[config.mk]
export PLATFORM = asap7
export DESIGN_NAME = pci_master_burst
export DESIGN_NICKNAME = d
export VERILOG_FILES = /design/src/rtl/pci_pkg.sv /design/src/rtl/pci_devsel_timer.sv /design/src/rtl/pci_master_burst.sv
export SDC_FILE = /design/constraint.sdc
export NUM_CORES = 1
export LEC_CHECK = 0
export ABC_AREA = 1
export BUFFER_PORTS_ARGS = -buffer_cell BUFx2_ASAP7_75t_R
export CAP_MARGIN = 5
export CORE_MARGIN = 0.5
export CORE_UTILIZATION = 49
export CORNER = WC
export DETAILED_ROUTE_END_ITERATION = 8
export HOLD_SLACK_MARGIN = 2.0
export PLACE_DENSITY = 0.79
export SETUP_SLACK_MARGIN = 5.0
export SYNTH_ARGS = -nofsm -noshare
export SYNTH_HDL_FRONTEND = slang
export SYNTH_SLANG_ARGS = --single-unit
[constraint.sdc]
# times in ps, capacitances in fF
create_clock -name CLK -period 960 [get_ports CLK]
set_clock_uncertainty 5 [all_clocks]
set_input_delay 0 -clock CLK [delete_from_list [all_inputs] [get_ports CLK]]
set_output_delay 0 -clock CLK [all_outputs]
set_load 10 [all_outputs]
[src/rtl/pci_pkg.sv]
// Shared definitions for the PCI burst initiator: command codes, completion
// status encodings and the transaction state enum.
package pci_pkg;

    localparam logic [3:0] CMD_MEM_RD = 4'b0110;
    localparam logic [3:0] CMD_MEM_WR = 4'b0111;

    localparam logic [1:0] STATUS_OK    = 2'b00;
    localparam logic [1:0] STATUS_ABORT = 2'b01;
    localparam logic [1:0] STATUS_STOP  = 2'b10;

    typedef enum logic [2:0] {
        IDLE  = 3'd0,
        ADDR  = 3'd1,
        DATA  = 3'd2,
        ABORT = 3'd3,
        TURN  = 3'd4
    } pci_state_e;

    // Bit 0 of a PCI command distinguishes write from read for memory cycles.
    function automatic logic cmd_is_write(input logic [3:0] cmd);
        return cmd[0];
    endfunction

endpackage

[src/rtl/pci_devsel_timer.sv]
// DEVSEL watchdog: counts enabled cycles since the last clear and flags the
// cycle in which the TIMEOUT-th enabled cycle is reached.
module pci_devsel_timer #(
    parameter int TIMEOUT = 5
) (
    input  logic i_clk,
    input  logic i_rst,
    input  logic i_clr,
    input  logic i_en,
    output logic o_timeout
);

    localparam int CW = $clog2(TIMEOUT + 1);

    logic [CW-1:0] r_cnt;

    always_ff @(posedge i_clk) begin
        if (i_rst || i_clr) begin
            r_cnt <= '0;
        end else if (i_en && !o_timeout) begin
            r_cnt <= r_cnt + CW'(1);
        end
    end

    assign o_timeout = i_en && (r_cnt == CW'(TIMEOUT - 1));

endmodule

[src/rtl/pci_master_burst.sv]
// PCI initiator turning one local request into an address phase plus a burst of
// data phases. Optional even parity on PAR/PAR_OE when PCI_MASTER_PARITY_EN is defined.
module pci_master_burst
    import pci_pkg::*;
#(
    parameter int DATA_W    = 32,
    parameter int MAX_BURST = 8,
    parameter int DEVSEL_TO = 5,
    parameter int LEN_W     = $clog2(MAX_BURST + 1)
) (
    input  logic              CLK,
    input  logic              RST,
    input  logic              REQ_VALID,
    output logic              REQ_READY,
    input  logic [31:0]       REQ_ADDR,
    input  logic [3:0]        REQ_CMD,
    input  logic [LEN_W-1:0]  REQ_LEN,
    input  logic [3:0]        REQ_BE,
    input  logic [DATA_W-1:0] WDATA,
    input  logic              WDATA_VALID,
    output logic              WDATA_READY,
    output logic [DATA_W-1:0] RDATA,
    output logic              RDATA_VALID,
    output logic              DONE,
    output logic [1:0]        STATUS,
    output logic [LEN_W-1:0]  XFER_CNT,
    output logic              FRAME,
    output logic              IRDY,
    input  logic              T_RDY,
    input  logic              DEVSEL,
    input  logic              STOP,
    output logic [3:0]        C_BE,
    output logic [31:0]       AD_O,
    input  logic [31:0]       AD_I,
    output logic              AD_OE,
`ifdef PCI_MASTER_PARITY_EN
    output logic              PAR,
    output logic              PAR_OE,
`endif
    output logic [2:0]        DBG_STATE
);

    // Handshakes: a request is taken on a clock where REQ_VALID && REQ_READY;
    // a write word is consumed on a clock where WDATA_READY is high (WDATA_VALID
    // must stay high until then); RDATA is valid only in cycles with RDATA_VALID.

    pci_state_e        r_state, w_next;
    logic [31:0]       r_addr;
    logic [3:0]        r_cmd, r_be;
    logic [LEN_W-1:0]  r_len, r_cnt, w_req_len;
    logic [1:0]        r_status;
    logic              r_stop, r_irdy_hold, r_rdata_valid;
    logic [DATA_W-1:0] r_rdata;
    logic              w_write, w_irdy_on, w_xfer, w_last, w_final, w_stop_hit;
    logic              w_tmr_clr, w_tmr_en, w_timeout;

    assign w_write   = cmd_is_write(r_cmd);
    assign w_req_len = (REQ_LEN == '0) ? LEN_W'(1) :
                       (REQ_LEN > LEN_W'(MAX_BURST)) ? LEN_W'(MAX_BURST) : REQ_LEN;
    // Once IRDY is asserted it is held until the phase completes.
    assign w_irdy_on  = (r_state == DATA) && (r_stop || r_irdy_hold || !w_write || WDATA_VALID);
    assign w_xfer     = w_irdy_on && !T_RDY;
    assign w_last     = (r_cnt == r_len - LEN_W'(1));
    assign w_final    = w_xfer && w_last;
    assign w_stop_hit = (r_state == DATA) && !r_stop && !STOP && !DEVSEL;
    assign w_tmr_clr  = (r_state == ADDR);
    assign w_tmr_en   = (r_state == DATA) && DEVSEL;

    pci_devsel_timer #(.TIMEOUT(DEVSEL_TO)) u_devsel_timer (
        .i_clk     (CLK),
        .i_rst     (RST),
        .i_clr     (w_tmr_clr),
        .i_en      (w_tmr_en),
        .o_timeout (w_timeout)
    );

    always_ff @(posedge CLK) begin
        if (RST) begin
            r_state <= IDLE;
        end else begin
            r_state <= w_next;
        end
    end

    always_comb begin
        w_next = r_state;
        case (r_state)
            IDLE:  if (REQ_VALID) w_next = ADDR;
            ADDR:  w_next = DATA;
            DATA: begin
                // A completing final phase wins over a simultaneous STOP.
                if (w_final) begin
                    w_next = TURN;
                end else if (r_stop) begin
                    if (!STOP || w_xfer) w_next = TURN;
                end else if (w_stop_hit) begin
                    if (w_xfer) w_next = TURN;
                end else if (w_timeout) begin
                    w_next = ABORT;
                end
            end
            ABORT: w_next = TURN;
            TURN:  w_next = IDLE;
            default: w_next = IDLE;
        endcase
    end

    always_ff @(posedge CLK) begin
        if (RST) begin
            r_addr        <= '0;
            r_cmd         <= '0;
            r_be          <= 4'hF;
            r_len         <= '0;
            r_cnt         <= '0;
            r_status      <= STATUS_OK;
            r_stop        <= 1'b0;
            r_irdy_hold   <= 1'b0;
            r_rdata       <= '0;
            r_rdata_valid <= 1'b0;
        end else begin
            r_rdata_valid <= 1'b0;
            case (r_state)
                IDLE: if (REQ_VALID) begin
                    r_addr <= REQ_ADDR;
                    r_cmd  <= REQ_CMD;
                    r_be   <= REQ_BE;
                    r_len  <= w_req_len;
                end
                ADDR: begin
                    r_cnt       <= '0;
                    r_status    <= STATUS_OK;
                    r_stop      <= 1'b0;
                    r_irdy_hold <= 1'b0;
                end
                DATA: begin
                    if (w_xfer) r_cnt <= r_cnt + LEN_W'(1);
                    if (w_xfer && !w_write) begin
                        r_rdata       <= AD_I;
                        r_rdata_valid <= 1'b1;
                    end
                    r_irdy_hold <= w_irdy_on && !w_xfer;
                    if (w_stop_hit) r_stop <= 1'b1;
                    if (w_final) r_status <= STATUS_OK;
                    else if (w_stop_hit || r_stop) r_status <= STATUS_STOP;
                end
                ABORT: begin
                    r_status <= STATUS_ABORT;
                    r_cnt    <= '0;
                end
                default: ;
            endcase
        end
    end

    always_comb begin
        REQ_READY = 1'b0;
        FRAME     = 1'b1;
        IRDY      = 1'b1;
        AD_OE     = 1'b0;
        AD_O      = '0;
        C_BE      = 4'hF;
        DONE      = 1'b0;
        case (r_state)
            IDLE: REQ_READY = 1'b1;
            ADDR: begin
                FRAME = 1'b0;
                AD_OE = 1'b1;
                AD_O  = r_addr;
                C_BE  = r_cmd;
            end
            DATA: begin
                C_BE  = r_be;
                AD_OE = w_write;
                AD_O  = w_write ? WDATA : '0;
                IRDY  = !w_irdy_on;
                FRAME = r_stop || (w_last && w_irdy_on);
            end
            ABORT: IRDY = 1'b0;
            TURN:  DONE = 1'b1;
            default: ;
        endcase
    end

    assign WDATA_READY = w_xfer && w_write;
    assign RDATA       = r_rdata;
    assign RDATA_VALID = r_rdata_valid;
    assign STATUS      = r_status;
    assign XFER_CNT    = r_cnt;
    assign DBG_STATE   = r_state;

`ifdef PCI_MASTER_PARITY_EN
    logic r_par, r_par_oe;

    always_ff @(posedge CLK) begin
        if (RST) begin
            r_par    <= 1'b0;
            r_par_oe <= 1'b0;
        end else begin
            r_par    <= ^{AD_O, C_BE};
            r_par_oe <= AD_OE;
        end
    end

    assign PAR    = r_par;
    assign PAR_OE = r_par_oe;
`endif

endmodule

## Yosys cells after proc, flatten, opt, wreduce, memory -nomap -nowiden

Cells that the tools add are included.

| storage, ports and cells | value |
|---|---|
| flip-flop bits (word level) | 91 |

| cells by class | value |
|---|---|
| bitwise logic cells | 1 |
| muxes and demuxes | 27 |
| eq/ne operators | 13 |
| $lt $le $gt $ge | 1 |
| add/subtract/negate cells | 3 |
| reduce and logical (&&, ||, !) cells | 41 |

Operators by type and width:

| kind | number |
|---|---|
| $pmux 32 s2 | 1 |
| $mux 32 | 1 |
| $mux 3 | 7 |
| $pmux 4 s2 | 2 |
| $logic_and 1x1->1 | 13 |
| $mux 4 | 3 |
| $pmux 3 s4 | 1 |
| $pmux 1 s2 | 5 |
| $reduce_and 2->1 | 5 |
| $logic_not 1->1 | 8 |
| $logic_or 1x1->1 | 7 |
| $eq 3x2->1 const B | 2 |
| $eq 3x3->1 const B | 2 |
| $ne 2x2->1 const B | 3 |
| $pmux 2 s3 | 1 |
| $ne 5x4->1 const B | 1 |
| $ne 5x5->1 const B | 1 |
| $add 4x1->4 const B | 1 |
| $eq 4x4->1 | 1 |
| $gt 4x4->1 const B | 1 |
| $logic_not 4->1 | 1 |
| $mux 1 | 4 |
| $mux 2 | 2 |
| $ne 4x3->1 const B | 1 |
| other kinds (10) | 12 |

## Logic depth before layout (Yosys ltp)

Gate-level depths: netlist of run 1.

| depth | value |
|---|---|
| word-level depth | 10 |
| gate-level depth with buffers | 11 |
| gate-level depth less buffers | 11 |

## Cells and area by module

A second synthesis of run 1 with hierarchy kept.

| unflattened totals | value |
|---|---|
| cells, all modules | 599 |
| area, all modules | 71.909 um2 |

By module, submodules not included:

| module | times used | seq. area each (um2) | area each (um2) | cells an instance |
|---|---|---|---|---|
| pci_master_burst | 1 | 25.661 | 69.284 | 578 |
| pci_devsel_timer | 1 | 0.875 | 2.624 | 21 |

## Worst setup path after synthesis of run 1

OpenSTA, ideal clock, no wires.

| timing path | value |
|---|---|
| path type | reg2reg |
| start point | register r_state[1], in the netlist DBG_STATE[1] |
| end point | register r_rdata[13], in the netlist RDATA[13] |
| library setup time | 26.8 ps |
| stages on the path, launching flop included | 11 |
| buffers on the path | 3 |
| path slack | 489.5 ps |
| data required time | 928.2 ps |
| arrival | 438.7 ps |
| path through | DFFHQNx1 > INVx3 > NAND2x2 > NOR2x2 > NAND3x2 > INVx3 > NAND2x2 > BUFx12f > BUFx2 > OA211x2 > BUFx6f |

| on the way | value |
|---|---|
| cells in the longest elaborated chain, start to end | 5 |

RTL lines:

| what | RTL line | source |
|---|---|---|
| from (decl) | pci_master_burst.sv:47 | `pci_state_e r_state, w_next;` |
| from (signal assigned) | pci_master_burst.sv:81 | `r_state <= w_next;` |
| $eq 3x2->1 * | pci_master_burst.sv:61, pci_master_burst.sv:122 |  |
| $logic_and 1x1->1 | pci_master_burst.sv:61 | `assign w_irdy_on = (r_state == DATA) && (r_stop \|\| r_irdy_hold \|\| !w_write \|\| WDATA_VALID);` |
| $logic_and 1x1->1 | pci_master_burst.sv:62 | `assign w_xfer = w_irdy_on && !T_RDY;` |
| $logic_and 1x1->1 | pci_master_burst.sv:137 | `if (w_xfer && !w_write) begin` |
| $reduce_and 2->1 (no line) * | n/a |  |
| to (signal assigned) | pci_master_burst.sv:118 | `r_rdata <= '0;` |
| to (signal assigned) | pci_master_burst.sv:138 | `r_rdata <= AD_I;` |
| to (decl) | pci_master_burst.sv:53 | `logic [DATA_W-1:0] r_rdata;` |

Mark *: on every way between the ends. The rest lies on a longest branch, timed or not.
A chain may end at the register's enable or synchronous reset.

## Worst setup path after layout of run 1

| timing path | value |
|---|---|
| start point | register r_state[1], in the netlist DBG_STATE[1] |
| end point | register r_rdata[15], in the netlist RDATA[15] |

The elaborated chain is that of the path after synthesis.

==> results.md, run 1 <==
- Upper clock frequency limit: 1380 MHz
- Syn Area/Cell: 0.120 sq um
- Seq/Total Area, Yosys: 0.371
- # port buffers: 198
- Util after Layout: 0.682
- Crit path max fanout: 48
- CP endpoint kind: flip-flop
- Post-synthesis simple-gate area fraction: 0.120
- Sw frac: 0.448
- Setup crit start: DBG_STATE[1]
- Relative slew slack: 0.209
- Critical path class: reg2reg
- Setup tns final: 0 ps
- Share of cells above drive strength 1: 0.626
- Layout area overhead: 35.8%
- Final setup viols: 0
- Adder-cell share of the synthesized area: 0
- Max-cap violations: 0
- First-pass DRT Iterations: 3
- Maximum number of pins on one net before global-route repair: 49
- XOR/XNOR share of the synthesized area: 0.0112
- Wire length on M3: 871 um
- Worst r2r src: DBG_STATE[1]
- CTS Root Cell: BUFx4
- CTS tree: done
- Most frequent cell after synthesis: INVx1
- Lkg Pwr: 1320 nW
- Post-CTS setup buffer count: 0
- CP Data Arrival Time: 814 ps
- Sw power: 0.201 mW
- Worst-path clk slew: 38 ps
- Share of power burned in combinational logic: 0.579
- Startpoint Class: flip-flop
- Largest family of logic cells by synthesized area: compound AO/OA/AOI/OAI gates
- Antenna Cells: 0
- Die Span Y: 13.1 um
- Worst-margin pin slew: 253 ps
- # clock sinks: 91
- Post-layout min period: 725 ps
- Detailed placement HPWL: 1010 um
- Clock Path Buffers: 2
- Top cell type's share of synthesized area: 0.371
- Core box area: 142 sq um
- Grt ovf: 0
- Flops & latches, synth: 91
- M2 wire length: 582 um
- Leading area contributor after synthesis: DFFHQNx1
- First-pass GRT wire length: 2490 um
- Clock share of power: 0.113
- Drt drc: 0
- Mapped Cells: 598
- Die area: 171 sq um
- Gr usage total: 0.114
- HP Class: in2reg
- H-tree Lvls: 3
- Pwr/cell area: 4620 nW/um^2
- Hold path start: RST
- Core Rows: 44
- Iter 0 DRT Violations: 134
- Post-synth top flop: DFFHQNx1
- Nets: 1047
- Die W: 13.1 um
- Fin crit share: 0.756
- ANT nets after route: 0
- Status: completed
- M4 routed WL: 201 um
- Post-synthesis compound-gate area fraction: 0.282
- Unrepaired setup endpoints after global routing: no
- Syn Nets: 713
- Initial Utilization: 0.502
- # IOs: 199
- Post-Route WL: 1720 um
- RD Place Congestion: 0.579
- Yosys cell types: 25
- Routed via count: 6414
- Pint: 0.246 mW
- Max-slew violations: 0
- Total CTS buffers: 9
- Clock Latency Late Sink: 95 ps
- Flop pwr share: 0.308
- Vias/cell: 6.26
- Post-synth ARST share: 0
- Top cells by count, synth: 108 x INVx1, 91 x DFFHQNx1, 84 x BUFx2, 75 x OA21x2, 42 x NAND2x1
- Setup slack, reg-to-reg: 235 ps
- Synth warn: 1
- Number of global-route vias before repair: 5891
- Netlist Area Pre-Place: 71.5 sq um
- Count of final hold-check violations: 0
- Wirelength per Cell: 1.68 um
- Worst endpoint required time: 1049 ps
- Area contributors post-synth: DFFHQNx1 37%, OA21x2 11%, BUFx2 8.6%
- VDD IR max: 1370 uV
[metrics by stage]
step / hold slack [ps] / worst slack [ps] / cells / power (mW) / area, sq um
2_1_floorplan: 12.1 / 489 / 598 / 0.361 / 71.5
3_3_place_gp: 37.6 / 295 / 777 / 0.370 / 78.6
3_5_place_dp: 37.8 / 281 / 777 / 0.372 / 78.6
4_1_cts: -56.8 / 243 / 951 / 0.439 / 91.8
5_1_grt: 2.00 / 204 / 1024 / 0.461 / 97.1
6_report: 5.94 / 235 / 1024 / 0.448 / 97.1
[cells in the final DEF (no fill, tap or decap), types with 6 or more instances in the layout]
master and instances:
AO21x1 25, AND2x2 7, AND3x1 10, AO32x1 35, BUFx2 434, BUFx4 9, AOI21x1 7, NAND2x1 42
INVx1 107, NOR2x1 20, DFFHQNx1 91, OAI21x1 6, OA21x2 75, OA211x2 39
[flip-flops by register name (all words and copies together) (netlist names)]
signal / count
RDATA_VALID: 1
XFER_CNT: 4
u_devsel_timer.r_cnt: 3
r_addr: 32
RDATA: 32
r_be: 4
r_len: 4
DBG_STATE: 3
r_irdy_hold: 1
r_stop: 1
r_cmd: 4
STATUS: 2
[power groups by stage]
stage | registers [mW] | logic, mW | clock network [mW]
after floorplan | 0.139 | 0.222 | 0
after global placement | 0.141 | 0.229 | 0
after detailed placement | 0.142 | 0.231 | 0
after CTS | 0.138 | 0.250 | 0.0507
after global routing | 0.139 | 0.269 | 0.0534
final | 0.138 | 0.259 | 0.0507
[final cells by class]
type,count,area [sq um]
sequential,91,26.5
clock buffer,12,1.36
timing repair buffer,435,31.8
tap,88,2.57
fill,671,45.3
clock inverter,3,0.248
multi-input combinational,282,29.6
inverter,113,5.07
[what timing repair did]
action / CTS / global route
hold buffers: 159 / 73
gates resized for setup: 0 / 0
hold endpoints to repair: 85 / 31
[worst max-delay path, cell delays in order, from the launching register on]
cell	delay, ps
DFFHQNx1	106
INVx3	23
NAND2x2	28
NOR2x2	92
NAND3x2	88
INVx3	33
NAND2x2	105
BUFx5	111
NAND2x1	24
OA211x2	57
BUFx2	32
[per-layer routing]
layer	global-route usage	up-vias	share of wire
M5	0.0401	0	0.040
M6	0	0	0
M3	0.236	482	0.51
M1	-	2553	-
M7	0	-	0
M2	0.236	3276	0.34
M4	0.0417	103	0.12
[path summary, 6_finish.rpt]
kind,endpoint,cells after the start
worst max register to register,RDATA[15],10
worst max-delay path,RDATA[15],10
worst min register to register,r_len[3],1
worst min-delay path,STATUS[0],4
[cells by family after synthesis]
family,count (synthesis)
buf+inv,225
simple gates,89
xor+xnor,5
compound gates,188
flops,91
Note: power is estimated with default switching activity, not from simulation.
==> run 2: changes to the inputs <==
ABC_AREA = 0   (was 1)
CORE_UTILIZATION = 47   (was 49)
clock period = 590 ps   (was 960 ps; I/O delays follow)
==> run 2 against run 1 <==
Net effect: total power decreased by 9.8%; register-to-register slack got worse by 180 ps; die area increased by 3.9%; sequential cell count unchanged; wire length decreased by 4.4%; via count decreased by 4.3%; worst setup slack got worse by 200 ps; synthesized cell count decreased by 0.17%; core utilization decreased by 5.5 points.
==> results.md, run 2 <==
- Worst-path clk slew: 40 ps (+2 ps)
- Commonest cells after routing, fill and taps aside: 408 x BUFx2, 91 x DFFHQNx1, 81 x INVx1
- Layout area overhead: 30.7%
- Core box area: 149 sq um (+4.6%)
- Top cell type's share of synthesized area: 0.371 (unchanged)
- Status: completed
- Crit-path cells: INVx1 > AND3x2 > BUFx2 > AO32x1 > BUFx2
- Min Hold Slack: 15.7 ps (+9.75 ps)
- Crit path max fanout: 25 (-48%)
- Max-cap violations: 0 (unchanged)
- Wirelength per Cell: 1.70 um (+1.2%)
- Final cell count without fillers: 968 (-5.5%)
- Area contributors post-synth: DFFHQNx1 37%, OA211x2 12%, BUFx2 11%
- Core Rows: 45 (+2.3%)
- Maximum number of pins on one net before global-route repair: 63 (+29%)
- ANT nets after route: 0 (unchanged)
- Max stage delay on crit path: 105 ps (-6 ps)
- Top Layer Used: M5
- Leading area contributor after synthesis: DFFHQNx1
- CTS tree: done
- Worst path most repeated cell: BUFx2
- Most frequent cell after synthesis: BUFx2
- Most common cell after layout, fill and taps aside: BUFx2
- M2 wire length: 572 um (-1.7%)
- Netlist Area Pre-Place: 71.5 sq um (unchanged)
- Flops & latches, synth: 91 (unchanged)
- # IOs: 199 (unchanged)
- HP Class: in2reg
- Clock Path Buffers: 2 (unchanged)
- Nets: 989 (-5.5%)
- Lkg Pwr: 1290 nW (-2.6%)
- Startpoint Class: flip-flop
- # port buffers: 198 (unchanged)
- # clock sinks: 91 (unchanged)
- Fin crit share: 0.946
- Clock Latency Late Sink: 94 ps (about the same)
- Routed via count: 6141 (-4.3%)
- Post-CTS setup buffer count: 0 (unchanged)
- Worst reg2reg path depth: 7 (-3)
- Antenna Cells: 0 (unchanged)
- Synth warn: 1 (unchanged)
- Relative slew slack: 0.400 (+0.191)
- Share of cells above drive strength 1: 0.641 (+0.0152)
- Worst endpoint required time: 585 ps (-464 ps)
- Post-Route WL: 1650 um (-4.4%)
- Syn Area/Cell: 0.120 sq um (+0.17%)
- Worst-margin pin slew: 192 ps (-61.1 ps)
- Seq/Total Area, Yosys: 0.371 (unchanged)
- Top cells by count, synth: 104 x BUFx2, 91 x DFFHQNx1, 83 x INVx1, 72 x OA211x2, 46 x NAND2x1
- Post-layout min period: 558 ps
- Critical path class: reg2out
- Final setup viols: 0 (unchanged)
- Setup tns final: 0 ps (unchanged)
- Mapped Cells: 597 (-0.17%)
- VDD IR max: 1310 uV (-4.5%)
- Grt ovf: 0 (unchanged)
- Post-synth top flop: DFFHQNx1
- Hold depth: 5 (+1)
- Placed insts: 751 (-3.3%)
- Detailed placement HPWL: 1010 um (-0.15%)
- Post-Layout Inst Area: 93.4 sq um (-3.8%)
- Number of global-route vias before repair: 5788 (-1.7%)
- Setup slack, reg-to-reg: 50 ps (-184 ps)
- CTS Root Cell: BUFx4
- Unrepaired setup endpoints after global routing: no
- Die W: 13.3 um (+1.9%)
- M4 routed WL: 161 um (-20%)
- RD Place Congestion: 0.561 (-3.1%)
- First-pass GRT wire length: 2520 um (+1.4%)
- Die area: 178 sq um (+3.9%)
- Initial Utilization: 0.480 (-0.0220)
- Syn Nets: 712 (-0.14%)
- Slowest CP cell: DFFHQNx1
- Iter 0 DRT Violations: 163 (+22%)
- Count of final hold-check violations: 0 (unchanged)
- Gr usage total: 0.108 (-0.00548)
- Drt drc: 0 (unchanged)
- Die Span Y: 13.3 um (+1.9%)
- Dpl cell area: 77.1 sq um (-1.9%)
- Max-slew violations: 0 (unchanged)
- CP endpoint kind: primary output
- Wire length on M3: 821 um (-5.7%)
- First-pass DRT Iterations: 4 (+1)
- Yosys cell types: 30 (+20%)
- Post-synth ARST share: 0 (unchanged)
- H-tree Lvls: 3 (unchanged)
- Upper clock frequency limit: 1790 MHz
- CP Data Arrival Time: 553 ps (-261 ps)
- Total CTS buffers: 9 (unchanged)
- Pwr/cell area: 4330 nW/um^2 (-6.2%)
- Vias/cell: 6.34 (+1.3%)
[run 2: cell count changes after synthesis, moves of 11 or more]
cell	delta
BUFx2	+20
BUFx3	+16
OA21x2	-65
INVx1	-25
OR2x2	+40
OR3x1	+11
OA211x2	+33
NOR2x1	-11
[run 2: timing repair]
item,in CTS,in global routing
gates resized for setup,0,1
setup endpoints to repair,0,25
endpoints found under the hold margin,88,25
hold buffers,154,48
[run 2: stage by stage]
step                      setup WS, ps  power (mW)  utilization
after floorplan                    105       0.301            -
after global placement             101       0.309        0.518
after detailed placement          88.0       0.311        0.518
after CTS                         7.91       0.399        0.604
after global routing              18.8       0.416        0.627
final                             31.8       0.404        0.627
[run 2: worst max-delay path, delay by kind of cell, from the launching register on]
family | cells | cell delay [ps]
DFF | 1 | 105
and+or+nand+nor | 1 | 87
AOI/OAI and AO/OA | 1 | 54
buffers and inverters | 3 | 200
[run 2: metal layers]
| metal | global-route usage | up-vias |
|---|---|---|
| M7 | 0 | - |
| M6 | 0 | 0 |
| M5 | 0.0475 | 0 |
| M4 | 0.0330 | 128 |
| M3 | 0.219 | 440 |
| M2 | 0.230 | 3131 |
| M1 | - | 2442 |
[run 2: final cells by class]
class | instances | area (sq um)
Clock buffer | 14 | 1.50
Timing Repair Buffer | 408 | 29.9
Multi-Input combinational cell | 279 | 29.0
Clock inverter | 1 | 0.0729
Inverter | 85 | 3.82
Fill cell | 715 | 55.5
Sequential cell | 91 | 26.5
Tap cell | 90 | 2.62
[run 2: logic make-up after synthesis]
family	count (synthesis)	share of synthesized area
AND/OR/NAND/NOR	128	0.159
XOR/XNOR	6	0.0135
flip-flops	91	0.371
AO/OA/AOI/OAI	145	0.233
buffers and inverters	227	0.223
[run 2: path summary, 6_finish.rpt]
| path | startpoint | to |
|---|---|---|
| worst min register to register | XFER_CNT[2] | XFER_CNT[2] |
| worst min-delay path | REQ_BE[1] | r_be[1] |
| worst max register to register | DBG_STATE[2] | RDATA[20] |
| worst max-delay path | DBG_STATE[1] | AD_O[21] |
[run 2: where the power goes]
| part | switching, mW | internal (mW) |
|---|---|---|
| Combinational | 0.0884 | 0.0639 |
| Sequential | 0.00726 | 0.164 |
| Clock | 0.0448 | 0.0350 |
==> run 3: changes to the inputs <==
CORE_UTILIZATION = 49   (was 47)
clock period = 640 ps   (was 590 ps; I/O delays follow)
==> run 3 against run 2 <==
Net effect: clock power grew 5.8%; sequential cell count is the same; cell area grew 0.22%; sequential power shrank 8%; first-iteration DRC count grew 12%; critical path depth is the same; core utilization grew 3.0 points; final cell count shrank 0.21%; worst setup slack gained 43 ps; non-clock buffer count is the same.
==> results.md, run 3 (same netlist as run 2, synthesis figures left out) <==
- Final setup viols: 0 (unchanged)
- Relative slew slack: 0.239 (-0.161)
- Cts repair resizes: 0 (unchanged)
- Worst-path clk slew: 41 ps (about the same)
- CP Data Arrival Time: 560 ps (+7 ps)
- Core box area: 142 sq um (-4.4%)
- Wire length on M3: 821 um (unchanged)
- Core Rows: 44 (-2.2%)
- Final cell count without fillers: 966 (-0.21%)
- HP Class: in2reg
- Clock Latency Late Sink: 97 ps (+2 ps)
- Total CTS buffers: 9 (unchanged)
- Setup crit start: DBG_STATE[1]
- Critical R2R Capture: RDATA[9]
- Post-Route WL: 1630 um (-1.3%)
- Placed insts: 749 (-0.27%)
- Detailed placement HPWL: 1000 um (-0.47%)
- Worst reg2reg path depth: 7 (unchanged)
- Vias/cell: 6.36 (+0.22%)
- Gr usage total: 0.112 (+0.00373)
- Fin crit share: 0.884
- Top Layer Used: M5
- Post-layout min period: 565 ps
- Wirelength per Cell: 1.69 um (-1.1%)
- CTS Root Cell: BUFx4
- Maximum number of pins on one net before global-route repair: 56 (-11%)
- # port buffers: 198 (unchanged)
- Post-CTS setup buffer count: 0 (unchanged)
- Antenna Cells: 0 (unchanged)
- Crit path max fanout: 33 (+32%)
- # IOs: 199 (unchanged)
- Share of cells above drive strength 1: 0.640 (-0.00114)
- Nets: 989 (unchanged)
- Setup slack, reg-to-reg: 98 ps (+48 ps)
- RD Place Congestion: 0.557 (-0.75%)
- VDD IR max: 1640 uV (+25%)
- Commonest cells after routing, fill and taps aside: 406 x BUFx2, 91 x DFFHQNx1, 81 x INVx1
- M2 wire length: 543 um (-5.1%)
- First-pass GRT wire length: 2460 um (-2.3%)
- Startpoint Class: flip-flop
- Number of global-route vias before repair: 5742 (-0.79%)
- Worst-margin pin slew: 244 ps (+51.5 ps)
- Max-slew violations: 0 (unchanged)
- Worst r2r src: DBG_STATE[2]
- Clock Path Buffers: 2 (unchanged)
- ANT nets after route: 0 (unchanged)
- End point of the critical path: AD_O[15]
- Initial Utilization: 0.502 (+0.0220)
- Most common cell after layout, fill and taps aside: BUFx2
- CTS tree: done
- Max-cap violations: 0 (unchanged)
- Setup tns final: 0 ps (unchanged)
- Grt ovf: 0 (unchanged)
- Lkg Pwr: 1290 nW (+0.50%)
- Die Span Y: 13.1 um (-1.9%)
- Pwr/cell area: 4090 nW/um^2 (-5.5%)
- Drt drc: 0 (unchanged)
- Routed via count: 6142 (+0.016%)
- First-pass DRT Iterations: 4 (unchanged)
- Die W: 13.1 um (-1.9%)
- Upper clock frequency limit: 1770 MHz
- Critical path class: reg2out
- # clock sinks: 91 (unchanged)
- CP endpoint kind: primary output
- Die area: 171 sq um (-3.8%)
- Min Hold Slack: 6.71 ps (-8.99 ps)
- Fillers: 644 (-9.9%)
- Cts hold-fix bufs: 155 (+0.65%)
- H-tree Lvls: 3 (unchanged)
- Count of final hold-check violations: 0 (unchanged)
- Layout area overhead: 31.0%
- Worst endpoint required time: 635 ps (+50 ps)
- Unrepaired setup endpoints after global routing: no
- M4 routed WL: 181 um (+12%)
- Status: completed
- Iter 0 DRT Violations: 182 (+12%)
==> run 3: cell types whose count changed in the layout (fill, tap and decap cells not counted) <==
| cell | delta |
|---|---|
| BUFx2 | -2 |
| AND3x2 | -1 |
| BUFx24 | +1 |
| INVx6 | +2 |
| INVx3 | +1 |
| BUFx10 | -1 |
| BUFx4f | -1 |
| AND3x1 | +1 |
==> run 3: worst min-delay path by stage <==
stage | startpoint | end | slack [ps] | depth (start not counted)
floorplan | RST | DBG_STATE[1] | 12 | 2
global placement | REQ_LEN[3] | r_len[0] | 49 | 3
detailed placement | AD_I[4] | RDATA[4] | 51 | 2
CTS | REQ_ADDR[3] | r_addr[3] | -26 | 3
global route | T_RDY | XFER_CNT[1] | 3 | 5
finish | T_RDY | XFER_CNT[1] | 7 | 5
==> run 3: routing by layer <==
layer	global-route usage	vias up
M7	0	-
M1	-	2442
M5	0.0423	0
M3	0.233	485
M2	0.233	3093
M4	0.0355	122
M6	0	0
==> run 3: critical path, stage by stage, from the launching register on <==
cell and delay (ps):
DFFHQNx1 105, INVx1 43, AND3x1 82, BUFx2 106, AO32x1 56, BUFx2 61
==> run 3: cell type report <==
cell class,instances,area [sq um],area share
Multi-Input combinational cell,279,29.0,0.310
Clock inverter,4,0.379,0.00405
Clock buffer,11,1.47,0.0157
Tap cell,88,2.57,0.0274
Sequential cell,91,26.5,0.283
Inverter,85,3.82,0.0408
Timing Repair Buffer,408,29.9,0.319
==> run 3: where the power goes <==
| part | switching, mW | total, mW | leakage, nW | internal, mW |
|---|---|---|---|---|
| Combinational | 0.0811 | 0.141 | 1020 | 0.0586 |
| Clock | 0.0470 | 0.0843 | 33.0 | 0.0373 |
| Sequential | 0.00661 | 0.158 | 245 | 0.151 |
==> run 3: metrics by stage <==
| step | util | cell area [sq um] | setup WS (ps) | power [mW] |
|---|---|---|---|---|
| final | 0.657 | 93.6 | 74.5 | 0.383 |
| after global routing | 0.657 | 93.6 | 53.8 | 0.393 |
| after CTS | 0.633 | 90.2 | 81.7 | 0.378 |
| after detailed placement | 0.541 | 77.1 | 140 | 0.286 |
| after global placement | 0.541 | 77.1 | 151 | 0.285 |
| after floorplan | - | 71.5 | 155 | 0.278 |
